## config.mk

```make
export PLATFORM = ihp-sg13g2
export DESIGN_NAME = inject_queue
export DESIGN_NICKNAME = d
export VERILOG_FILES = /design/src/rtl/inject_queue_pkg.sv /design/src/rtl/inject_fifo_mem.sv /design/src/rtl/inject_queue.sv
export SDC_FILE = /design/constraint.sdc
export NUM_CORES = 1
export LEC_CHECK = 0
export BUFFER_PORTS_ARGS = -buffer_cell sg13g2_buf_2
export CORE_MARGIN = 20
export CORE_UTILIZATION = 36
export DETAILED_ROUTE_END_ITERATION = 12
export GPL_TIMING_DRIVEN = 0
export PLACE_DENSITY = 0.56
export SLEW_MARGIN = 20
export SYNTH_ARGS = -nofsm -noshare
export SYNTH_HDL_FRONTEND = slang
export SYNTH_SLANG_ARGS = --single-unit
```

## constraint.sdc

```tcl
create_clock -name clk -period 1.6 [get_ports clk]
set_clock_uncertainty 0.05 [all_clocks]
set_input_delay 0.24 -clock clk [delete_from_list [all_inputs] [get_ports clk]]
set_output_delay 0.24 -clock clk [all_outputs]
set_load 0.01 [all_outputs]
```

## src/rtl/inject_queue_pkg.sv

```systemverilog
// Shared router constants for the PE inject path: channel count, flit width, starve semantics.
package inject_queue_pkg;

  localparam int GLOBAL_NUM_CHANNEL  = 5;
  localparam int GLOBAL_FLIT_WIDTH   = 32;
  localparam int GLOBAL_STARVE_LIMIT = 16;
  localparam int STARVE_CNT_WIDTH    = 8;

  typedef logic [STARVE_CNT_WIDTH-1:0] starveCnt_t;

  // The router arbiter uses the same test, so saturation and flagging always agree.
  function automatic logic starveAtLimit(input starveCnt_t cnt, input int limit);
    return cnt == starveCnt_t'(limit);
  endfunction

endpackage

```

## src/rtl/inject_fifo_mem.sv

```systemverilog
// Inject queue storage: DEPTH x FLIT_WIDTH registers, one synchronous write port, one async read port.
// Contents are never reset; the control logic masks stale entries through its valid signal.
module inject_fifo_mem
  import inject_queue_pkg::*;
#(
  parameter int DEPTH      = 4,
  parameter int FLIT_WIDTH = GLOBAL_FLIT_WIDTH
) (
  input  logic                     clk,
  input  logic                     wrEn,
  input  logic [$clog2(DEPTH)-1:0] wrAddr,
  input  logic [FLIT_WIDTH-1:0]    wrData,
  input  logic [$clog2(DEPTH)-1:0] rdAddr,
  output logic [FLIT_WIDTH-1:0]    rdData
);

  logic [FLIT_WIDTH-1:0] mem [DEPTH];

  always_ff @(posedge clk) begin
    if (wrEn) mem[wrAddr] <= wrData;
  end

  assign rdData = mem[rdAddr];

endmodule

```

## src/rtl/inject_queue.sv

```systemverilog
// PE-to-router inject FIFO: 1-cycle write-to-head, zero-latency head visibility, pops on any grant.
// Ready depends only on registered occupancy (a same-cycle pop does not free a slot); starveOut flags a long-denied head.
module inject_queue
  import inject_queue_pkg::*;
#(
  parameter int NUM_CHANNEL  = GLOBAL_NUM_CHANNEL,
  parameter int FLIT_WIDTH   = GLOBAL_FLIT_WIDTH,
  parameter int DEPTH        = 4,
  parameter int STARVE_LIMIT = GLOBAL_STARVE_LIMIT
) (
  input  logic                     clk,
  input  logic                     reset,
  input  logic [FLIT_WIDTH-1:0]    peFlitIn,
  input  logic                     peValidIn,
  output logic                     peReadyOut,
  input  logic [NUM_CHANNEL-1:0]   localInjectGrant,
  output logic                     injectValidOut,
  output logic [FLIT_WIDTH-1:0]    injectFlitOut,
  output logic [$clog2(DEPTH):0]   occupancyOut,
  output logic                     starveOut
);

  localparam int PTR_W = $clog2(DEPTH);
  localparam int OCC_W = PTR_W + 1;

  logic [PTR_W-1:0] wrPtr;
  logic [PTR_W-1:0] rdPtr;
  logic [OCC_W-1:0] occupancy;
  starveCnt_t       starveCnt;
  starveCnt_t       starveNext;
  logic             push;
  logic             pop;

  assign peReadyOut     = occupancy < OCC_W'(DEPTH);
  assign injectValidOut = occupancy != '0;
  assign occupancyOut   = occupancy;

  assign push = peValidIn & peReadyOut;
  // A grant with nothing queued must not move anything, hence the valid qualifier.
  assign pop  = injectValidOut & (|localInjectGrant);

  always_comb begin
    starveNext = starveCnt;
    if (pop || !injectValidOut) begin
      starveNext = '0;
    end else if (!starveAtLimit(starveCnt, STARVE_LIMIT)) begin
      starveNext = starveCnt + starveCnt_t'(1);
    end
  end

  always_ff @(posedge clk or posedge reset) begin
    if (reset) begin
      wrPtr     <= '0;
      rdPtr     <= '0;
      occupancy <= '0;
      starveCnt <= '0;
      starveOut <= 1'b0;
    end else begin
      if (push) wrPtr <= wrPtr + PTR_W'(1);
      if (pop)  rdPtr <= rdPtr + PTR_W'(1);
      case ({push, pop})
        2'b10:   occupancy <= occupancy + OCC_W'(1);
        2'b01:   occupancy <= occupancy - OCC_W'(1);
        default: occupancy <= occupancy;
      endcase
      starveCnt <= starveNext;
      starveOut <= starveAtLimit(starveNext, STARVE_LIMIT);
    end
  end

  inject_fifo_mem #(
    .DEPTH      (DEPTH),
    .FLIT_WIDTH (FLIT_WIDTH)
  ) uMem (
    .clk    (clk),
    .wrEn   (push),
    .wrAddr (wrPtr),
    .wrData (peFlitIn),
    .rdAddr (rdPtr),
    .rdData (injectFlitOut)
  );

endmodule

```

Yosys cells after proc, flatten, opt, wreduce, memory -nomap -nowiden:

Memories as Yosys holds them, arrays and structs flattened.
Cells that the tools add are included.

* add/subtract/negate cells: 5
* $mul: 0
* divide/modulo/power cells: 0
* $lt $le $gt $ge: 1
* eq/ne operators: 4
* shift operators: 0
* mux-type cells: 5
* bitwise gates (word level): 2
* reduce and logical (&&, ||, !) cells: 5

Operator list (count)
* $eq A8 B5 Y1 const B: 2
* $mux W8: 2
* $add A8 B1 Y8 const B: 1
* $pmux W3 S2: 1
* $reduce_or A5 Y1: 1
* $add A2 B1 Y2 const B: 2
* $add A3 B1 Y3 const B: 1
* $lt A3 B3 Y1 const B: 1
* $reduce_bool A3 Y1: 1
* $sub A3 B1 Y3 const B: 1
* $and A1 B1 Y1: 2
* $eq A2 B1 Y1 const B: 1
* $eq A2 B2 Y1 const B: 1
* $mux W1: 2
* $reduce_bool A2 Y1: 1
* $logic_not A1 Y1: 1
* $logic_or A1 B1 Y1: 1

* register bits after elaboration: 16
* latch bits: 0
* bits in writable memories: 128
* memory bits (read-only): 0
* bits of input ports: 40
* output and inout bits: 38
* memories: 1

Memory list
* uMem.mem: words 4, width 32, read ports 1, clocked after memory_dff 0, write ports 1, line inject_fifo_mem.sv:17 `logic [FLIT_WIDTH-1:0] mem [DEPTH];`

Longest topological paths before layout:

Gate-level depths: netlist (run 1).

* depth in word-level cells: 5
* gate-level depth with buffers: 6
* depth with buffers taken out: 4

Cells and area by module:

From an unflattened synthesis (run 1), not the netlist that was laid out.

* cells, all modules: 395
* area total of the unflattened synthesis: 11650.3 sq um

Modules (own cells, without submodules)
* inject_fifo_mem: times used 1, cells each 317, area an instance 10211.4 sq um, seq. area each 6270.6 sq um
* inject_queue: times used 1, cells each 78, area an instance 1438.8 sq um, seq. area each 783.8 sq um

Least setup slack after synthesis (run 1):

Ideal clock, no wire load.

* kind: input -> register
* start point: input peValidIn
* end point: memory uMem.mem[0][0] in the netlist's numbering
* library setup time: 0.122 ns
* arrival: 0.968 ns
* data required time: 1.428 ns
* setup slack: 0.460 ns
* cell stages on the path: 6
* buffers on the path: 2
* cell sequence: nor2b_2 -> buf_8 -> inv_8 -> nor3_2 -> buf_8 -> mux2_1

* longest elaborated chain between the ends: 3

Ends and longest elaborated chain
* start, declared: line inject_queue.sv:14 `input logic peValidIn,`
* $and A1 B1 Y1: line inject_queue.sv:38 `assign push = peValidIn & peReadyOut;`
* $mux W1: line inject_fifo_mem.sv:20 `if (wrEn) mem[wrAddr] <= wrData;`
* $mux W1 (implied by the code): line inject_fifo_mem.sv:20
* end, declared: line inject_fifo_mem.sv:17

Every way passes these cells.

Worst setup path after layout (run 1):

* start point: register rdPtr[0]
* end point: output injectFlitOut[9]

* longest elaborated chain between the ends: 1

Ends and longest elaborated chain
* start, declared: line inject_queue.sv:27 `logic [PTR_W-1:0] rdPtr;`
* start signal, assigned: line inject_queue.sv:60 `if (pop) rdPtr <= rdPtr + PTR_W'(1);`
* $mem_v2 Z4 W32
* end, declared: line inject_queue.sv:18 `output logic [FLIT_WIDTH-1:0] injectFlitOut,`

Every way passes these cells.

==> results by group, run 1 <==
Timing
  • Fin Hold WS: 0.0368 ns
  • F_max: ~660 MHz
  • Relative slew slack: 87.5%
  • Crit share post-route: 95.1%
  • Worst setup margin: 0.0786 ns
  • Fin. Hold Viols: 0
  • Max-fanout violation count: 1
  • Setup Viol. Count Final: 0
  • Slew @ Worst Pin: between 0.3 and 0.4 ns
  • Fin crit period: ~1.5 ns
  • RSZ-0062 raised after global routing: no
  • Max Slew Vio Count: 0

Logic synthesis
  • Mapped cell area: roughly 0.012 sq mm
  • Ys flop type: dfrbpq_1
  • Register area share after synthesis: 60.2%
  • Synth Area per Inst: approximately 30 sq um
  • Netlist cell types: 32
  • Cells after synthesis: a little under 400
  • Syn. warnings: 1
  • Flops & latches, synth: about 140

Die
  • Height of the die: approximately 220 um
  • Core Rows: 47
  • Initial core utilization: a little over a third
  • Die W: between 200 and 250 um
  • IO Pins: 78
  • Die area: 0.0486 sq mm
  • Core outline area: around 0.032 sq mm
  • Tap Count: 0

Hold path
  • Hold Crit Class: input port to register
  • Worst Hold Path EP: uMem.mem[3][3]
  • Hold Startpoint: peFlitIn[3]
  • Hold Path Depth: 2

Place
  • Final GP Congestion: roughly 0.51
  • Post-DP Area: around 0.013 sq mm
  • Port Buffers: 77
  • Hpwl dp: around 15 mm
  • Setup WS pre-CTS: -0.114 ns

Routing
  • Detail Route Antenna Nets: 0
  • Total wire length: approximately 21 mm
  • DR iter-0 viols: ~110
  • DR vias: between 3000 and 4000
  • Vias per cell: approximately 5.4
  • Iteration count of the initial detailed-routing pass: 4
  • Remaining DRCs: 0
  • Average wire per standard cell: between 20 and 30 um

Outcome
  • Failing checks: max-fanout violations
  • Outcome: finished, violations left

Cells and area
  • Fraction of layout cells with a size suffix above 1: about a quarter
  • Final nets: a little over 700
  • Fillcell total: approximately 1800
  • Fin area: around 0.015 sq mm
  • N_diodes: 0
  • Layout area overhead: 31.2%

CTS
  • Clock transition at path regs: roughly 0.03 ns
  • Clock buffer depth: 3
  • CTS tree: done
  • Clk sink count: 144
  • Worst skew pair latency: ~0.37 ns
  • Cts bufs inserted: between 40 and 50
  • H-Tree Depth: 5
  • CTS Root Cell: buf_8

Critical path
  • CP startpoint kind: register
  • Highest-delay cell along the critical path: mux4_1
  • Max incr delay on CP: 0.24 ns
  • Critical Path RT: about 1.3 ns
  • CP endpoint kind: output port
  • Crit path buf inv count: 4
  • Critical path fanouts, max: 8
  • Crit-path cells: buf_8 > buf_4 > buf_8 > mux4_1 > buf_2
  • Cells on worst reg2reg path: 7
  • R2R Path End: uMem.mem[1][6]
  • Top Family by Delay on Critical Path: buffers and inverters
  • Worst EP arrival: 1.23 ns
  • Reg2reg setup slack: 0.13 ns
  • R2r startpoint: occupancyOut[2]
  • Crit path kind: register to output port
  • Worst path most repeated cell: buf_8

Power
  • Static Leak: between 1000 and 1500 nW
  • Flop pwr share: between 40% and 50%
  • Clock Power Share: between 20% and 30%
  • Sw Pwr: roughly 3.5 mW
  • Cell Pwr Density: between 1000 and 1500 mW/mm^2
  • Switching share of power: between 20% and 30%
  • Logic pwr share: between 20 and 30%
  • Internal Power: about 13 mW
  • Peak supply drop: 12.5 mV

Flow run
  • Max cap viols: 0

Global route
  • GRT Total Usage: under 10%
  • First-pass GRT wire length: roughly 32 mm
  • GRT overflow: 0
  • Initial antenna violation count: 0
  • Largest net degree at the start of global routing: 17
  • Vias in the first global route: 4305
==> worst reg2reg max path, delay by kind of cell, from the launching register on <==
family | cells | stage delay, ns
buffers and inverters | 3 | 0.50
flip-flops | 1 | 0.21
multiplexers | 1 | 0.23
AND/OR/NAND/NOR | 3 | 0.35
==> worst max path at each step <==
stage	startpoint	end	slack, ns	cells after the start
6_report	rdPtr[0]	injectFlitOut[9]	0.08	5
5_1_grt	rdPtr[0]	injectFlitOut[9]	0.004	5
4_1_cts	rdPtr[0]	injectFlitOut[9]	0.03	5
3_5_place_dp	peValidIn	uMem.mem[0][6]	-0.11	8
3_3_place_gp	rdPtr[1]	injectFlitOut[10]	0.19	4
2_1_floorplan	peValidIn	uMem.mem[0][0]	0.46	6
==> timing repair <==
action / CTS / global route
setup endpoints to repair: 28 / 8
endpoints found under the hold margin: 0 / 9
setup buffers: 3 / 3
pin swaps: 1 / 1
resized for setup: 26 / 1
hold buffers: 0 / 6
==> registers in the layout, summed over array words and instances, names as in the netlist <==
signal,cells
occupancyOut,3
starveOut,1
rdPtr,2
starveCnt,8
uMem.mem,128
wrPtr,2
==> layout by cell type, fill, tap and decap left out, types with 6 or more instances in the layout <==
| master | count |
|---|---|
| buf_4 | 10 |
| inv_1 | 22 |
| dlygate4sd3_1 | 6 |
| buf_16 | 17 |
| nor2_1 | 10 |
| xor2_1 | 6 |
| buf_1 | 20 |
| mux4_1 | 32 |
| mux2_1 | 126 |
| tiehi | 128 |
| xnor2_1 | 7 |
| dfrbpq_1 | 143 |
| buf_2 | 84 |
| buf_8 | 49 |
==> routing by layer <==
| metal | wire length [um] | global-route usage, % |
|---|---|---|
| Metal5 | 0 | 0 |
| Metal4 | 127 | 0.0274 |
| Metal3 | 9460 | 9.90 |
| Metal2 | 11300 | 14.2 |
==> power groups by stage <==
stage | Clock, mW | Sequential [mW] | Combinational (mW)
after floorplan | 0 | 7.58 | 3.15
after global placement | 0 | 7.72 | 4.34
after detailed placement | 0 | 7.80 | 4.47
after CTS | 4.35 | 7.79 | 4.64
after global routing | 4.54 | 7.91 | 4.95
final | 4.30 | 7.77 | 4.53
==> metrics by stage <==
| stage | total power, mW | instances | setup TNS [ns] | utilization, % |
|---|---|---|---|---|
| after CTS | 16.8 | 689 | 0 | 47.7 |
| after global routing | 17.4 | 698 | 0 | 48.1 |
| after detailed placement | 12.3 | 622 | -4.30 | 42.2 |
| after floorplan | 10.7 | 524 | 0 | - |
| final | 16.6 | 698 | 0 | 48.1 |
| after global placement | 12.1 | 601 | 0 | 41.7 |
==> cells by family after synthesis <==
kind of cell | after synthesis | share of synthesized area [%]
flops | 144 | 60.2
buf+inv | 35 | 4.05
mux | 162 | 30.6
other cells | 1 | 0.0619
compound gates | 7 | 0.572
simple gates | 35 | 2.96
xor+xnor | 13 | 1.61
==> area by class of cell <==
| cell class | instances | area, sq um | area share (%) |
|---|---|---|---|
| buffer | 27 | 468 | 3.04 |
| clock buffer | 49 | 1500 | 9.77 |
| clock inverter | 16 | 87.1 | 0.566 |
| inverter | 7 | 50.8 | 0.330 |
| multi-input combinational | 217 | 4190 | 27.2 |
| sequential | 144 | 7060 | 45.9 |
| tie | 128 | 929 | 6.04 |
| timing repair buffer | 110 | 1100 | 7.18 |
==> cells in the mapped netlist (all sizes together) (2+ instances only) <==
cell	number	area, sq um
dfrbpq	144	7050
mux2	130	2370
mux4	32	1220
buf	28	425
nor2	11	83.5
inv	7	50.8
xnor2	7	102
nand2	6	50.8
xor2	6	87.1
a21oi	3	27.2
and2	3	27.2
nand3	3	27.2
nor4	3	43.5
a22oi	2	21.7
nor2b	2	21.8
nor3	2	32.7
o21ai	2	18.1
No activity file was read; power rests on OpenSTA's default activity.
==> inputs of run 2 (changes only) <==
CORE_ASPECT_RATIO = 1.25   (was unset)
==> run 2 against run 1 <==
The run still ends with max-fanout violations unresolved. Cell area increased by 1.4%. Sequential share of layout area is 0.65 points lower. Sequential power barely moved. Fmax fell by 0.15%. Cell count grew 1.9%. Count of clock-buffer cells in the layout unchanged. Critical path type unchanged. Combinational power about the same. Non-clock buffer count is 13 higher. Die area up 0.19%.
==> results by group, run 2 (synthesized netlist as in run 1, its figures left out) <==
Outcome
  • Outcome: finished, violations left
  • Failing checks: max-fanout violations

Power
  • Sw Pwr: roughly 3.5 mW
  • Tot Pwr: approximately 17 mW
  • Clock Power Share: between 20% and 30%
  • Cell Pwr Density: 1060 mW/mm^2
  • Logic pwr share: between 20% and 30%
  • Static Leak: between 1000 and 1500 nW
  • Switching share of power: a little over a fifth
  • Peak supply drop: ~8.5 mV
  • Flop pwr share: approximately 47%
  • Internal Power: between 10 and 15 mW

Cells and area
  • Most common cell after layout, fill and taps aside: dfrbpq_1
  • Top reg by flops: uMem.mem
  • Final nets: approximately 740
  • Max reg flops: about 130
  • Fin util: 49.4%
  • N_diodes: 0
  • Layout area overhead: 33.1%
  • Fraction of layout cells with a size suffix above 1: between 20% and 30%
  • Commonest cells after routing, fill and taps aside: dfrbpq_1, tiehi, mux2_1

Critical path
  • Crit path kind: register to output port
  • CP endpoint kind: output port
  • Highest-delay cell along the critical path: mux4_1
  • CP startpoint kind: register
  • Worst path most repeated cell: buf_8
  • Critical path fanouts, max: 8
  • Top Family by Delay on Critical Path: buffers and inverters
  • Crit-path cells: buf_8 > buf_4 > buf_8 > mux4_1 > buf_2
  • Max incr delay on CP: about 0.25 ns
  • Worst EP arrival: around 1.2 ns
  • Critical Path RT: 1.31 ns
  • Crit path buf inv count: 4

Global route
  • GRT Total Usage: slightly below 6%
  • Vias in the first global route: ~4300
  • Largest net degree at the start of global routing: 17
  • GRT overflow: 0
  • Initial antenna violation count: 0
  • First-pass GRT wire length: 31.6 mm

CTS
  • Cts bufs inserted: between 40 and 50
  • CTS Root Cell: buf_8
  • H-Tree Depth: 5
  • Clk sink count: roughly 140
  • Worst skew pair latency: between 0.3 and 0.4 ns
  • CTS tree: done
  • Clock buffer depth: 3
  • Clock transition at path regs: roughly 0.020 ns

Routing
  • Detail Route Antenna Nets: 0
  • Vias per cell: about 5.4
  • Average wire per standard cell: ~30 um
  • DR iter-0 viols: between 100 and 150
  • Iteration count of the initial detailed-routing pass: 4
  • Total wire length: ~21 mm
  • DR vias: 3826
  • Remaining DRCs: 0

Hold path
  • Hold Crit Class: input port to register

Place
  • Port Buffers: 77
  • Setup WS pre-CTS: -0.110 ns
  • Final GP Congestion: between 0.5 and 0.6
  • Hpwl dp: 15.4 mm

Die
  • IO Pins: 78
  • Core Rows: 52
  • Core outline area: approximately 0.032 sq mm
  • Initial core utilization: 37.1%
  • Height of the die: 242 um
  • Die area: between 0.04 and 0.05 sq mm
  • Die W: 201 um
  • Tap Count: 0

Timing
  • Max-fanout violation count: 1
  • Fin Hold WS: 0.0378 ns
  • Slew @ Worst Pin: between 0.3 and 0.4 ns
  • Worst setup margin: between 0.07 and 0.08 ns
  • RSZ-0062 raised after global routing: no
  • Setup Viol. Count Final: 0
  • Fin. Hold Viols: 0
  • Relative slew slack: around 88%
  • Max Slew Vio Count: 0
  • Crit share post-route: between 90% and 100%
  • F_max: around 660 MHz
  • Fin crit period: around 1.5 ns

Flow run
  • Max cap viols: 0
==> run 2: cell count changes in the layout (fill, tap and decap cells not counted), sizes merged <==
cell	previous run	this run
buf	180	178
dlygate4sd3	6	21
==> run 2: layout make-up <==
cell class	count	area [sq um]
clock buffer	49	1500
inverter	7	50.8
timing repair buffer	123	1330
multi-input combinational	217	4190
clock inverter	16	87.1
buffer	27	468
tie	128	929
sequential	144	7060
fill	1731	16000
==> run 2: per-stage QoR <==
stage | area, sq um | setup TNS [ns] | std cells
global placement | 13300 | 0 | 601
floorplan | 12600 | 0 | 524
CTS | 15200 | 0 | 688
detailed placement | 13500 | -4.10 | 622
finish | 15600 | 0 | 711
global route | 15600 | 0 | 711
==> run 2: metal layers <==
metal	vias up	GRT usage [%]	routed length, um
Metal3	16	9.47	8990
Metal2	1705	14.9	11800
Metal1	2105	-	-
Metal4	0	0	105
Metal5	-	0	0
==> run 2: power by group through the flow <==
stage	registers [mW]	logic, mW	clock network, mW
after floorplan	7.58	3.15	0
after global placement	7.73	4.35	0
after detailed placement	7.81	4.46	0
after CTS	7.80	4.62	4.32
after global routing	7.92	4.94	4.53
final	7.77	4.55	4.27
==> run 2: final timing paths <==
kind                            startpoint  cells past startpoint          endpoint  slack, ns
setup / recovery                  rdPtr[0]                      5  injectFlitOut[9]       0.08
hold / removal                 peFlitIn[6]                      2    uMem.mem[2][6]       0.04
setup reg to reg           occupancyOut[2]                      7   uMem.mem[1][13]       0.12
hold reg to reg            uMem.mem[0][22]                      1   uMem.mem[0][22]       0.26
max in group asynchronous            reset                      4   occupancyOut[1]       0.88
min in group asynchronous            reset                      2          wrPtr[0]       0.06
==> run 2: worst register-to-register path, stage by stage, from the launching register on <==
cell,delay (ns)
dfrbpq_1,0.22
nor2b_2,0.08
buf_8,0.10
nand2_2,0.07
nor2_2,0.19
buf_8,0.14
buf_1,0.27
mux2_1,0.23
==> run 2: repair_timing <==
| item | 4_1_cts | 5_1_grt |
|---|---|---|
| resized for setup | 23 | 1 |
| endpoints found under the setup margin | 30 | 11 |
| hold endpoints to repair | 0 | 73 |
| setup buffers | 2 | 2 |
| hold buffers | 0 | 21 |
| pin swaps | 1 | 1 |
| cloned | 0 | 0 |
